**src/rtl/motor_pkg.sv**
```systemverilog
// Shared types, widths and the duty-ramp helper for the motor drive sequencer.
package motor_pkg;

    localparam int DUTY_W = 8;
    localparam int DEAD_W = 27;

    typedef enum logic [2:0] {
        IDLE  = 3'd0,
        RAMP  = 3'd1,
        RUN   = 3'd2,
        BRAKE = 3'd3,
        DEAD  = 3'd4
    } state_t;

    // One ramp step from cur toward tgt; the gap is measured in 9 bits so it never wraps.
    function automatic logic [DUTY_W-1:0] ramp_toward(
        input logic [DUTY_W-1:0] cur,
        input logic [DUTY_W-1:0] tgt,
        input logic [DUTY_W-1:0] step
    );
        logic [DUTY_W:0] gap;
        if (tgt > cur) begin
            gap = {1'b0, tgt} - {1'b0, cur};
            ramp_toward = (gap > {1'b0, step}) ? cur + step : tgt;
        end else begin
            gap = {1'b0, cur} - {1'b0, tgt};
            ramp_toward = (gap > {1'b0, step}) ? cur - step : tgt;
        end
    endfunction

endpackage

```
**src/rtl/motor_pwm_gen.sv**
```systemverilog
// Free-running PWM timebase: prescaler, 8-bit period counter, registered compare output.
module motor_pwm_gen
    import motor_pkg::*;
#(
    parameter logic [15:0] PWM_DIV = 16'd487
) (
    input  logic              CLK,
    input  logic              RST_N,
    input  logic [DUTY_W-1:0] duty,
    input  logic              enable,
    output logic              pwm_out,
    output logic              period_end
);

    logic [15:0]       prescaler;
    logic [DUTY_W-1:0] pwm_cnt;
    logic              tick;

    assign tick       = (prescaler == PWM_DIV);
    assign period_end = tick && (pwm_cnt == '1);

    // pwm_cnt is never cleared by commands, so the period phase only depends on reset.
    always_ff @(posedge CLK or negedge RST_N) begin
        if (!RST_N) begin
            prescaler <= '0;
            pwm_cnt   <= '0;
            pwm_out   <= 1'b0;
        end else begin
            if (tick) begin
                prescaler <= '0;
                pwm_cnt   <= pwm_cnt + 1'b1;
            end else begin
                prescaler <= prescaler + 1'b1;
            end
            pwm_out <= enable && (pwm_cnt < duty);
        end
    end

endmodule

```
**src/rtl/motor_drive_sequencer.sv**
```systemverilog
// Command-driven H-bridge sequencer: duty ramping, braking before reversal, dead time, ESTOP.
module motor_drive_sequencer
    import motor_pkg::*;
#(
    parameter logic [15:0]       PWM_DIV   = 16'd487,
    parameter logic [DUTY_W-1:0] RAMP_STEP = 8'd4,
    parameter logic [DEAD_W-1:0] DEAD_TIME = 27'd124999999
) (
    input  logic              CLK,
    input  logic              RST_N,
    input  logic              CMD_VALID,
    output logic              CMD_READY,
    input  logic              CMD_DIR,
    input  logic [DUTY_W-1:0] CMD_DUTY,
    input  logic              ESTOP,
    output logic              MOTOR_DIR,
    output logic              MOTOR_EN,
    output logic [DUTY_W-1:0] CUR_DUTY,
    output logic              BUSY
);

    state_t            state;
    logic              target_dir;
    logic [DUTY_W-1:0] target_duty;
    logic [DEAD_W-1:0] dead_cnt;
    logic              en_reg;
    logic              period_end;
    logic              pwm_enable;
    logic              accept;
    logic              dir_match;

    // Handshake: a command transfers on any cycle where CMD_VALID && CMD_READY; READY drops
    // during dead time and ESTOP. An accepted command simply replaces the current target.
    assign CMD_READY  = (state != DEAD) && !ESTOP;
    assign accept     = CMD_VALID && CMD_READY;
    assign dir_match  = (target_dir == MOTOR_DIR);
    assign pwm_enable = (state != DEAD);
    assign MOTOR_EN   = en_reg && !ESTOP;
    assign BUSY       = (state != IDLE) && (state != RUN);

    motor_pwm_gen #(
        .PWM_DIV(PWM_DIV)
    ) u_pwm (
        .CLK       (CLK),
        .RST_N     (RST_N),
        .duty      (CUR_DUTY),
        .enable    (pwm_enable),
        .pwm_out   (en_reg),
        .period_end(period_end)
    );

    always_ff @(posedge CLK or negedge RST_N) begin
        if (!RST_N) begin
            state       <= IDLE;
            MOTOR_DIR   <= 1'b0;
            CUR_DUTY    <= '0;
            target_dir  <= 1'b0;
            target_duty <= '0;
            dead_cnt    <= '0;
        end else if (ESTOP) begin
            state       <= DEAD;
            CUR_DUTY    <= '0;
            target_duty <= '0;
            dead_cnt    <= '0;
        end else begin
            // FSM below sees the pre-accept target, so a command on a period_end lands one period later.
            if (accept) begin
                target_dir  <= CMD_DIR;
                target_duty <= CMD_DUTY;
            end
            case (state)
                IDLE: begin
                    CUR_DUTY <= '0;
                    if (!dir_match) begin
                        state    <= DEAD;
                        dead_cnt <= '0;
                    end else if (target_duty != '0) begin
                        state <= RAMP;
                    end
                end
                RAMP: begin
                    if (!dir_match) begin
                        state <= BRAKE;
                    end else if (CUR_DUTY == target_duty) begin
                        state <= (target_duty == '0) ? IDLE : RUN;
                    end else if (period_end) begin
                        CUR_DUTY <= ramp_toward(CUR_DUTY, target_duty, RAMP_STEP);
                    end
                end
                RUN: begin
                    if (!dir_match) begin
                        state <= BRAKE;
                    end else if (target_duty != CUR_DUTY) begin
                        state <= RAMP;
                    end
                end
                BRAKE: begin
                    // Direction restored mid-brake: resume ramping with no dead time.
                    if (dir_match) begin
                        state <= RAMP;
                    end else if (CUR_DUTY == '0) begin
                        state    <= DEAD;
                        dead_cnt <= '0;
                    end else if (period_end) begin
                        CUR_DUTY <= ramp_toward(CUR_DUTY, '0, RAMP_STEP);
                    end
                end
                DEAD: begin
                    CUR_DUTY <= '0;
                    if (dead_cnt == DEAD_TIME) begin
                        MOTOR_DIR <= target_dir;
                        dead_cnt  <= '0;
                        state     <= IDLE;
                    end else begin
                        dead_cnt <= dead_cnt + 1'b1;
                    end
                end
                default: begin
                    state    <= IDLE;
                    CUR_DUTY <= '0;
                end
            endcase
        end
    end

endmodule

```
**config.mk**
```make
export PLATFORM = ihp-sg13g2
export DESIGN_NAME = motor_drive_sequencer
export DESIGN_NICKNAME = d
export VERILOG_FILES = /design/src/rtl/motor_pkg.sv /design/src/rtl/motor_pwm_gen.sv /design/src/rtl/motor_drive_sequencer.sv
export SDC_FILE = /design/constraint.sdc
export NUM_CORES = 1
export LEC_CHECK = 0
export BUFFER_PORTS_ARGS = -buffer_cell sg13g2_buf_2
export CAP_MARGIN = 20
export CORE_MARGIN = 20
export CORE_UTILIZATION = 34
export CTS_BUF_LIST = sg13g2_buf_8
export DETAILED_ROUTE_END_ITERATION = 10
export HOLD_SLACK_MARGIN = 0.12
export PLACE_DENSITY_LB_ADDON = 0.05
export SYNTH_ARGS = -nofsm -noshare
export SYNTH_HDL_FRONTEND = slang
export SYNTH_SLANG_ARGS = --single-unit
```
**constraint.sdc**
```tcl
create_clock -name CLK -period 2.1 [get_ports CLK]
set_input_delay 0.105 -clock CLK [delete_from_list [all_inputs] [get_ports CLK]]
set_output_delay 0.105 -clock CLK [all_outputs]
set_load 0.01 [all_outputs]
```
==> metrics, run 1 <==
outcome complete, but fails checks; violations in the final reports max-fanout violations; vertical die dimension about 200 um; Post-Syn Nets between 600 and 700; Crit Path Max Fanout 8; final number of hold-violating endpoints 0; clock insertion delay at the later pin of the skew report approximately 0.24 ns; post-route DRC violation count 0; Setup CP Type flip-flop to flip-flop; post-synth cell types 36; Setup WS post-layout ~0.13 ns; Post-layout nets 726; Final Cycle Share 0.937; final std cell area, no fill between 10000 and 15000 um2; number of instances in the synthesized netlist 614; x dimension of the die around 200 um; endpoint kind of the worst setup timing path flip-flop; final RePlAce weighted congestion approximately 0.47; clock skew about 0.012 ns; post-placement cell area 9520 um2; wire length per cell after detailed routing between 20 and 30 um; CP arrival 2.08 ns; DIE AREA 41300 um2; share of post-route cells with drive strength above 1 0.103; wire length reported by the detailed router approximately 19000 um; worst r2r src CUR_DUTY[4]$_DFFE_PN0P_; Gate power share 0.273; total congestion overflow 0; cell taking the most area after synthesis sg13g2_dfrbpq_1; power per standard cell area 405 nW/um2; number of buffers created by CTS 17; antenna violations before repair 0; synth-to-layout area growth 12.6%; start point of the critical path CUR_DUTY[4]$_DFFE_PN0P_; worst IR drop on VDD slightly above 7 mV; WP data required ~2.2 ns; count of inserted tapcells 0; Worst Max-Slew Pin Slew 0.463 ns; count of yosys warnings during synthesis 1; via count of the first global-routing pass around 4600; number of DRC markers after the initial detailed-route iteration slightly below 300; final HPWL from detailed placement ~15000 um; worst slack after detailed placement 0.0816 ns; Bufs on Longest Clock Path 2; area of the core 25800 um2; initial core utilization 0.351; number of violations of the max-capacitance limit 0; area fraction of the dominant cell type after synthesis 0.395; P_leak roughly 1 uW; average size of a mapped cell between 10 and 15 um2; total standard cell area after synthesis around 9000 um2; largest net degree at the start of global routing 17; portion of the post-synthesis area used by sequential elements 0.395; clock network power share 0.241; clk root buf sg13g2_buf_8; relative slew slack 0.815; number of synthesized register bits 73; utilization of the core after routing 0.395; Setup TNS Final 0 ns; I/O Buffers 24; top cells by area, synth sg13g2_dfrbpq_1 (39%), sg13g2_nor2_1 (5.5%), sg13g2_xnor2_1 (5.1%); # clock sinks 73; share of total power consumed by net switching 0.262; total of endpoints with negative setup slack in the final report 0; number of pins exceeding their max-slew limit in the final report 0; startpoint type of the worst setup path flip-flop; drt first pass iters 4; synth cell count leaders sg13g2_dfrbpq_1 (73), sg13g2_nor2_1 (69), sg13g2_nand2_1 (56); start point of the worst min-delay path ESTOP; first-pass GRT wire length around 30000 um; Fmax achieved just over 500 MHz; max-fanout violation count 1; switching pwr ~1100 uW; average via count per standard cell roughly 6.4; final antenna-violating net count 0; shortest period the worst path allows a little under 2 ns; clock slew seen by the registers of the worst setup and hold paths ~0.030 ns; register share of total power 0.486; total number of H-tree levels 4; number of rows in the core area between 40 and 50; total internal power slightly above 3000 uW; hold crit path type primary input to flip-flop; most frequent cell after synthesis sg13g2_dfrbpq_1; n_diodes 0; ys flop type sg13g2_dfrbpq_1; gr usage total 0.0626; TritonCTS clock tree built; Top-Level Pins 25; routed vias roughly 4600; fillers ~1700
-- cell type report --
class                      count  area (um2)  share of cell area
timing repair buffer         123        1090               0.106
multi-input combinational    475        4970               0.487
clock inverter                 7        38.1             0.00374
clock buffer                  17         401              0.0393
sequential                    73        3580               0.351
inverter                      23         125              0.0123
-- kinds of logic (layout without fill, tap and decap cells) --
group,count (synthesis),after routing,share of synthesized area
DFF,73,73,0.395
AOI/OAI and AO/OA,108,108,0.126
muxes,16,16,0.0320
buffers and inverters,66,170,0.0599
and+or+nand+nor,291,291,0.291
xor gates and xnor gates,60,60,0.0961
-- power groups by stage --
stage,logic [uW],registers [uW],clock network [uW]
floorplan,788,2000,0
global placement,1110,2030,0
detailed placement,1100,2020,0
CTS,1120,2010,1030
global route,1240,2020,1080
finish,1130,2010,997
-- routing by layer --
layer   global-route usage  wire (um)  part of all wire  up-vias
Metal5                   0          0                 0        -
Metal1                   -          -                 -     2366
Metal3               0.101       8490              0.44      129
Metal2               0.155       9810              0.51     2135
Metal4                   0        788             0.041        0
-- through the flow --
stage | power [uW] | hold slack (ns) | cells
floorplan | 2780 | 0.202 | 614
global placement | 3130 | 0.268 | 681
detailed placement | 3120 | 0.270 | 681
CTS | 4150 | 0.148 | 715
global route | 4340 | 0.248 | 718
finish | 4130 | 0.264 | 718
-- placed cells by master (no fill, tap or decap), types with 14 or more instances in the layout --
cell type	n
sg13g2_a221oi_1	15
sg13g2_o21ai_1	42
sg13g2_xor2_1	28
sg13g2_a21oi_1	25
sg13g2_nor2b_1	19
sg13g2_buf_1	77
sg13g2_mux2_1	16
sg13g2_dfrbpq_1	70
sg13g2_inv_1	30
sg13g2_xnor2_1	32
sg13g2_nand2_1	55
sg13g2_and2_1	16
sg13g2_nand4_1	16
sg13g2_nand2b_1	23
sg13g2_nand3_1	24
sg13g2_buf_8	19
sg13g2_a21o_1	14
sg13g2_buf_2	33
sg13g2_nor2_1	68
-- worst max-delay path, cell delays in order, from the launching register on --
cell,delay [ns]
sg13g2_dfrbpq_1,0.23
sg13g2_buf_2,0.14
sg13g2_buf_2,0.14
sg13g2_or4_1,0.22
sg13g2_nor4_2,0.16
sg13g2_a221oi_1,0.16
sg13g2_nor2b_2,0.08
sg13g2_and3_2,0.19
sg13g2_nor2b_2,0.16
sg13g2_and2_2,0.15
sg13g2_nand2_2,0.06
sg13g2_xor2_1,0.11
sg13g2_nor2_2,0.05
-- path summary, 6_finish.rpt --
| path | endpoint | slack, ns | cells past startpoint |
|---|---|---|---|
| worst max-delay path | dead_cnt[26]$_DFFE_PN0P_ | 0.13 | 12 |
| worst min-delay path | target_dir$_DFFE_PN0P_ | 0.26 | 4 |
| worst max register to register | dead_cnt[26]$_DFFE_PN0P_ | 0.13 | 12 |
| worst min register to register | u_pwm.prescaler[1]$_DFF_PN0_ | 0.28 | 1 |
| max in group asynchronous | target_duty[4]$_DFFE_PN0P_ | 0.98 | 5 |
| min in group asynchronous | dead_cnt[15]$_DFFE_PN0P_ | 0.46 | 2 |
-- registers in the layout, indices dropped and copies added (netlist names) --
signal and flops:
dead_cnt 27, CUR_DUTY 8, u_pwm.pwm_cnt 8, u_pwm.pwm_out 1
target_duty 8, target_dir 1, state 3, MOTOR_DIR 1
u_pwm.prescaler 16
-- timing repair --
item                       CTS  global route
setup buffers                0             2
resized for setup            0             9
setup endpoints to repair    0             9
hold endpoints to repair    13             1
hold buffers                10             1
(Power assumes the default switching activity.)
==> run 2, diff against run 1 <==
--- a/config.mk
+++ b/config.mk
@@ -8,11 +8,11 @@
 export BUFFER_PORTS_ARGS = -buffer_cell sg13g2_buf_2
 export CAP_MARGIN = 20
 export CORE_MARGIN = 20
-export CORE_UTILIZATION = 34
+export CORE_UTILIZATION = 50
 export CTS_BUF_LIST = sg13g2_buf_8
 export DETAILED_ROUTE_END_ITERATION = 10
 export HOLD_SLACK_MARGIN = 0.12
-export PLACE_DENSITY_LB_ADDON = 0.05
+export PLACE_DENSITY = 0.71
 export SYNTH_ARGS = -nofsm -noshare
 export SYNTH_HDL_FRONTEND = slang
 export SYNTH_SLANG_ARGS = --single-unit
==> run 2 against run 1 <==
Against the previous run: the run still ends with max-fanout violations unresolved; wire length fell by 9.3%; first-iteration DRC count fell by 22%; highest routed layer is now Metal5; setup slack got worse by 0.0049 ns; core utilization rose by 19 points; largest cell class unchanged; register-to-register slack barely moved.
==> metrics, run 2 (synthesized netlist as in run 1, its figures left out) <==
endpoint kind of the worst setup timing path flip-flop (unchanged); area of the core 17300 um2 (was 25800 um2); gr usage total 0.0785 (was 0.0626); final antenna-violating net count 0 (unchanged); startpoint type of the worst setup path flip-flop (unchanged); n_diodes 0 (unchanged); count of inserted tapcells 0 (unchanged); clock insertion delay at the later pin of the skew report 0.23 ns (was 0.24 ns); share of post-route cells with drive strength above 1 0.116 (was 0.103); Metal2 Wirelength 9460 um (was 9810 um); Fmax achieved 507 MHz (was 508 MHz); drt first pass iters 4 (unchanged); detailed-routed wire length on Metal4 693 um (was 788 um); post-placement cell area 9300 um2 (was 9520 um2); wire length reported by the detailed router 17300 um (was 19100 um); cell-by-cell trace of the critical path buf_1 > nand2b_1 > a21o_1 > nand2_1 > a221oi_1 > nor4_1 > or4_1 > nand2_1 > o21ai_1 > buf_2 > a221oi_1 > or3_1 (was buf_2 > buf_2 > or4_1 > nor4_2 > a221oi_1 > nor2b_2 > and3_2 > nor2b_2 > and2_2 > nand2_2 > xor2_1 > nor2_2); worst-case hold path end point target_dir$_DFFE_PN0P_ (unchanged); final RePlAce weighted congestion 0.485 (was 0.473); first-pass GRT wire length 28500 um (was 30000 um); outcome complete, but fails checks (unchanged); Setup CP Type flip-flop to flip-flop (unchanged); I/O Buffers 24 (unchanged); worst r2r src target_duty[2]$_DFFE_PN0P_ (was CUR_DUTY[4]$_DFFE_PN0P_); register share of total power 0.497 (was 0.486); number of violations of the max-capacitance limit 0 (unchanged); sum of Metal3 wire segment lengths after detailed routing 7140 um (was 8490 um); # clock sinks 73 (unchanged); switching pwr 1050 uW (was 1080 uW); reg2reg path depth 12 (unchanged); shortest period the worst path allows 1.97 ns (about the same); share of total power consumed by net switching 0.259 (was 0.262); fillers 959 (was 1680); P_leak 0.498 uW (was 1.01 uW); setup slack on the worst flop-to-flop path 0.13 ns (about the same); Top-Level Pins 25 (unchanged); Reg with most FFs dead_cnt (unchanged); DIE AREA 30500 um2 (was 41300 um2); average via count per standard cell 6.58 (was 6.45); worst slack after detailed placement 0.0482 ns (was 0.0816 ns); clock slew seen by the registers of the worst setup and hold paths 0.03 ns (about the same); max-fanout violation count 1 (unchanged); Tot Pwr 4060 uW (was 4130 uW); number of flip-flops under the largest register name 27 (unchanged); TritonCTS clock tree built (unchanged); CP arrival 2.08 ns (about the same); violations in the final reports max-fanout violations (unchanged); final HPWL from detailed placement 13300 um (was 15100 um); clk root buf sg13g2_buf_8 (unchanged); Post-layout nets 707 (was 726); x dimension of the die 175 um (was 203 um); WP data required 2.21 ns (about the same); routed vias 4601 (was 4630); power per standard cell area 404 nW/um2 (was 405 nW/um2); RSZ-0062 raised after global routing true; vertical die dimension 175 um (was 203 um); Crit Path Max Fanout 6 (was 8); number of pins exceeding their max-slew limit in the final report 0 (unchanged); hold crit path type primary input to flip-flop (unchanged); total of endpoints with negative setup slack in the final report 0 (unchanged); Final Cycle Share 0.940 (was 0.937); final std cell area, no fill 10000 um2 (was 10200 um2); via count of the first global-routing pass 4602 (was 4587); Worst Max-Slew Pin Slew 0.536 ns (was 0.463 ns); start point of the worst min-delay path CMD_VALID (was ESTOP); wire length per cell after detailed routing 24.8 um (was 26.6 um); relative slew slack 0.786 (was 0.815); synth-to-layout area growth 10.9% (was 12.6%); Bufs on Longest Clock Path 2 (unchanged); largest net degree at the start of global routing 17 (unchanged); Setup WS post-layout 0.127 ns (was 0.131 ns); clock skew 0.00738 ns (was 0.0124 ns); number of rows in the core area 34 (was 42); maximum cell stage delay along the critical path 0.24 ns (was 0.23 ns); number of DRC markers after the initial detailed-route iteration 226 (was 290); final number of hold-violating endpoints 0 (unchanged); antenna violations before repair 0 (unchanged); initial core utilization 0.524 (was 0.351); Gate power share 0.260 (was 0.273); worst IR drop on VDD 10.6 mV (was 7.25 mV); total number of H-tree levels 4 (unchanged); worst-path cell with the longest stage delay sg13g2_dfrbpq_2 (was sg13g2_dfrbpq_1); leading registers by flop count dead_cnt: 27 flops, u_pwm.prescaler: 16 flops (unchanged); Reg2Reg Capture Point CUR_DUTY[7]$_DFFE_PN0P_ (was dead_cnt[26]$_DFFE_PN0P_); clock network power share 0.243 (was 0.241); number of instances on the worst hold path 3 (was 4); Setup TNS Final 0 ns (unchanged); most common cell after layout, fill and taps aside sg13g2_nor2_1 (was sg13g2_buf_1); post-route DRC violation count 0 (unchanged); total internal power 3010 uW (was 3050 uW); worst hold slack 0.174 ns (was 0.264 ns); commonest non-fill, non-tap cells in the layout sg13g2_nor2_1 (68), sg13g2_dfrbpq_1 (66), sg13g2_buf_1 (60) (was sg13g2_buf_1 (77), sg13g2_dfrbpq_1 (70), sg13g2_nor2_1 (68)); number of buffers created by CTS 17 (unchanged); total congestion overflow 0 (unchanged)
[run 2: worst max-delay path: cells and delay by family (launching register included)]
kind	cells	cell delay, ns
buffers and inverters	2	0.26
and+or+nand+nor	6	0.74
AOI/OAI and AO/OA	4	0.62
DFF	1	0.24
[run 2: worst max path at each step]
| stage | end | from |
|---|---|---|
| 2_1_floorplan | dead_cnt[26]$_DFFE_PN0P_ | CUR_DUTY[2]$_DFFE_PN0P_ |
| 3_3_place_gp | dead_cnt[26]$_DFFE_PN0P_ | CUR_DUTY[2]$_DFFE_PN0P_ |
| 3_5_place_dp | dead_cnt[9]$_DFFE_PN0P_ | CUR_DUTY[2]$_DFFE_PN0P_ |
| 4_1_cts | CUR_DUTY[7]$_DFFE_PN0P_ | u_pwm.prescaler[4]$_DFF_PN0_ |
| 5_1_grt | CUR_DUTY[7]$_DFFE_PN0P_ | target_duty[2]$_DFFE_PN0P_ |
| 6_report | CUR_DUTY[7]$_DFFE_PN0P_ | target_duty[2]$_DFFE_PN0P_ |
[run 2: area by class of cell]
class / instances / area, um2 / area share
Multi-Input combinational cell: 475 / 4980 / 0.496
Sequential cell: 73 / 3590 / 0.357
Timing Repair Buffer: 104 / 913 / 0.0908
Clock buffer: 17 / 401 / 0.0399
Inverter: 23 / 127 / 0.0126
Clock inverter: 7 / 38.1 / 0.00379
[run 2: timing repair]
item                                   CTS  global route
gates resized for setup                  0            20
endpoints found under the hold margin   12             0
hold buffers                            10             0
pin swaps                                1            14
setup endpoints to repair                1            19
setup buffers                            0            11
[run 2: per-stage QoR]
step,std cells,utilization
6_report,699,0.582
5_1_grt,699,0.582
4_1_cts,688,0.573
3_5_place_dp,654,0.538
3_3_place_gp,654,0.538
2_1_floorplan,614,-
[run 2: routing by layer]
layer,vias up,GRT usage,share of wire
Metal3,148,0.118,0.41
Metal2,2126,0.207,0.55
Metal5,-,0,0.0014
Metal4,3,0,0.040
Metal1,2324,-,-
[run 2: power by group through the flow]
stage	Combinational [uW]	Clock [uW]	Sequential, uW
floorplan	788	0	2000
global placement	970	0	2030
detailed placement	986	0	2030
CTS	1000	1010	2010
global route	1150	1070	2020
finish	1060	988	2020
==> run 3, diff against run 2 <==
--- a/config.mk
+++ b/config.mk
@@ -8,11 +8,11 @@
 export BUFFER_PORTS_ARGS = -buffer_cell sg13g2_buf_2
 export CAP_MARGIN = 20
 export CORE_MARGIN = 20
-export CORE_UTILIZATION = 50
+export CORE_UTILIZATION = 55
 export CTS_BUF_LIST = sg13g2_buf_8
 export DETAILED_ROUTE_END_ITERATION = 10
 export HOLD_SLACK_MARGIN = 0.12
-export PLACE_DENSITY = 0.71
+export PLACE_DENSITY = 0.77
 export SYNTH_ARGS = -nofsm -noshare
 export SYNTH_HDL_FRONTEND = slang
 export SYNTH_SLANG_ARGS = --single-unit
==> constraint.sdc (replaced) <==
create_clock -name CLK -period 2 [get_ports CLK]
set_input_delay 0.1 -clock CLK [delete_from_list [all_inputs] [get_ports CLK]]
set_output_delay 0.1 -clock CLK [all_outputs]
set_load 0.01 [all_outputs]
==> run 3 against run 2 <==
Against the previous run: final cell count increased by 4.0%; sequential cell count unchanged; die area fell by 7.0%; sequential share of layout area shrank 0.81 points; global-route usage is 0.67 points higher; non-clock buffer count rose by 28; the flow still finishes with violations (max-fanout violations).
==> metrics, run 3 (synthesized netlist as in run 1, its figures left out) <==
outcome complete, but fails checks (unchanged); violations in the final reports max-fanout violations (unchanged); number of buffers created by CTS 17 (unchanged); Worst Max-Slew Pin Slew 0.505 ns (was 0.536 ns); hold crit path type primary input to flip-flop (unchanged); power per standard cell area 428 nW/um2 (was 404 nW/um2); post-route DRC violation count 0 (unchanged); via count of the first global-routing pass 4571 (was 4602); WP data required 2.11 ns (was 2.21 ns); Post-layout nets 735 (was 707); reg2reg path depth 12 (unchanged); vertical die dimension 168 um (was 175 um); TritonCTS clock tree built (unchanged); detailed-routed wire length on Metal4 1340 um (was 693 um); drt first pass iters 5 (was 4); first-pass GRT wire length 28600 um (was 28500 um); worst IR drop on VDD 15.5 mV (was 10.6 mV); max-fanout violation count 1 (unchanged); Reg with most FFs dead_cnt (unchanged); total internal power 3240 uW (was 3010 uW); maximum cell stage delay along the critical path 0.26 ns (was 0.24 ns); startpoint type of the worst setup path flip-flop (unchanged); # clock sinks 73 (unchanged); most common cell after layout, fill and taps aside sg13g2_buf_1 (was sg13g2_nor2_1); count of inserted tapcells 0 (unchanged); shortest period the worst path allows 1.98 ns (was 1.97 ns); clock insertion delay at the later pin of the skew report 0.23 ns (about the same); x dimension of the die 168 um (was 175 um); final RePlAce weighted congestion 0.489 (was 0.485); number of instances on the worst hold path 3 (unchanged); total number of H-tree levels 4 (unchanged); area of the core 16000 um2 (was 17300 um2); share of total power consumed by net switching 0.266 (was 0.259); wire length per cell after detailed routing 24.8 um (about the same); total congestion overflow 0 (unchanged); number of flip-flops under the largest register name 27 (unchanged); final antenna-violating net count 0 (unchanged); RSZ-0062 raised after global routing true (unchanged); Setup CP Type flip-flop to flip-flop (unchanged); worst-path cell with the longest stage delay sg13g2_o21ai_1 (was sg13g2_dfrbpq_2); DIE AREA 28300 um2 (was 30500 um2); final number of hold-violating endpoints 0 (unchanged); number of rows in the core area 33 (was 34); Metal2 Wirelength 9640 um (was 9460 um); CP arrival 2.10 ns (was 2.08 ns); antenna violations before repair 0 (unchanged); final HPWL from detailed placement 13400 um (was 13300 um); largest net degree at the start of global routing 17 (unchanged); sum of Metal3 wire segment lengths after detailed routing 7000 um (was 7140 um); register share of total power 0.480 (was 0.497); cell-by-cell trace of the critical path nand2b_2 > a21oi_2 > nand3_1 > o21ai_1 > a22oi_1 > nand3b_1 > buf_1 > a221oi_1 > buf_2 > a221oi_1 > a21o_1 > a21o_1 (was buf_1 > nand2b_1 > a21o_1 > nand2_1 > a221oi_1 > nor4_1 > or4_1 > nand2_1 > o21ai_1 > buf_2 > a221oi_1 > or3_1); Final Cycle Share 0.992 (was 0.940); n_diodes 0 (unchanged); leading registers by flop count dead_cnt: 27 flops, u_pwm.prescaler: 16 flops (unchanged); number of violations of the max-capacitance limit 0 (unchanged); number of DRC markers after the initial detailed-route iteration 285 (was 226); clk root buf sg13g2_buf_8 (unchanged); I/O Buffers 24 (unchanged); clock slew seen by the registers of the worst setup and hold paths 0.03 ns (about the same); worst hold slack 0.169 ns (was 0.174 ns); endpoint kind of the worst setup timing path flip-flop (unchanged); share of post-route cells with drive strength above 1 0.124 (was 0.116); relative slew slack 0.799 (was 0.786); P_leak 0.410 uW (was 0.498 uW); number of cells on the critical path 12 (unchanged); switching pwr 1170 uW (was 1050 uW); Largest delay share family, worst path compound AO/OA/AOI/OAI gates (was simple AND/OR/NAND/NOR gates); clock skew 0.00917 ns (was 0.00738 ns); total of endpoints with negative setup slack in the final report 0 (unchanged); Fmax achieved 504 MHz (was 507 MHz); commonest non-fill, non-tap cells in the layout sg13g2_buf_1 (88), sg13g2_nor2_1 (69), sg13g2_dfrbpq_1 (63) (was sg13g2_nor2_1 (68), sg13g2_dfrbpq_1 (66), sg13g2_buf_1 (60)); initial core utilization 0.567 (was 0.524); Gate power share 0.283 (was 0.260); number of pins exceeding their max-slew limit in the final report 0 (unchanged); routed vias 4854 (was 4601); WP buf/inv 2 (unchanged); synth-to-layout area growth 13.7% (was 10.9%); clock network power share 0.237 (was 0.243); average via count per standard cell 6.68 (was 6.58); Crit Path Max Fanout 6 (unchanged); wire length reported by the detailed router 18000 um (was 17300 um); gr usage total 0.0852 (was 0.0785); Top-Level Pins 25 (unchanged); Bufs on Longest Clock Path 2 (unchanged); utilization of the core after routing 0.644 (was 0.582)
-- run 3: cell types whose count changed in the layout (fill, tap and decap cells not counted), moves of 2 or more --
cell	delta
sg13g2_a21oi_2	+2
sg13g2_dfrbpq_2	+3
sg13g2_nor4_1	-3
sg13g2_a21oi_1	-2
sg13g2_dfrbpq_1	-3
sg13g2_buf_1	+28
sg13g2_nor4_2	+3
-- run 3: per-layer routing --
metal / track usage / part of all wire
Metal4: 0.000645 / 0.074
Metal2: 0.236 / 0.54
Metal5: 0 / 0.0011
Metal3: 0.119 / 0.39
-- run 3: path summary, 6_finish.rpt --
check	from	to	slack, ns
setup reg to reg	target_duty[4]$_DFFE_PN0P_	CUR_DUTY[5]$_DFFE_PN0P_	0.02
min in group asynchronous	RST_N	dead_cnt[17]$_DFFE_PN0P_	0.23
hold reg to reg	u_pwm.prescaler[1]$_DFF_PN0_	u_pwm.prescaler[1]$_DFF_PN0_	0.28
setup / recovery	target_duty[4]$_DFFE_PN0P_	CUR_DUTY[5]$_DFFE_PN0P_	0.02
max in group asynchronous	RST_N	CUR_DUTY[6]$_DFFE_PN0P_	1.35
hold / removal	CMD_VALID	target_duty[7]$_DFFE_PN0P_	0.17
-- run 3: cell type report --
cell class / count / area (um2)
timing repair buffer: 132 / 1120
multi-input combinational: 475 / 5020
clock buffer: 17 / 401
sequential: 73 / 3590
inverter: 23 / 127
fill: 821 / 5690
clock inverter: 7 / 38.1
-- run 3: stage by stage --
step	total power (uW)	instance area, um2	TNS (ns)	std cells	worst slack (ns)
final	4410	10300	0	727	0.0157
after global routing	4610	10300	-0.267	727	-0.0622
after CTS	4280	9950	0	695	0.0131
after detailed placement	3210	9360	0	661	0.00382
after global placement	3180	9360	0	661	0.0518
after floorplan	2920	9060	0	614	0.151
-- run 3: worst register-to-register path, stage delays in order (launching register included) --
cell,delay [ns]
sg13g2_dfrbpq_2,0.21
sg13g2_nand2b_2,0.14
sg13g2_a21oi_2,0.12
sg13g2_nand3_1,0.11
sg13g2_o21ai_1,0.26
sg13g2_a22oi_1,0.13
sg13g2_nand3b_1,0.15
sg13g2_buf_1,0.10
sg13g2_a221oi_1,0.17
sg13g2_buf_2,0.16
sg13g2_a221oi_1,0.08
sg13g2_a21o_1,0.13
sg13g2_a21o_1,0.12
-- run 3: power by group through the flow --
stage	registers (uW)	logic, uW	clock network (uW)
6_report	2120	1250	1040
4_1_cts	2110	1110	1060
3_3_place_gp	2120	1060	0
2_1_floorplan	2100	827	0
5_1_grt	2120	1350	1130
3_5_place_dp	2130	1090	0
-- run 3: what timing repair did --
action,in CTS,in global routing
resized for setup,0,29
endpoints found under the hold margin,9,0
setup buffers,1,32
hold buffers,9,0
pin swaps,1,24
endpoints found under the setup margin,3,11
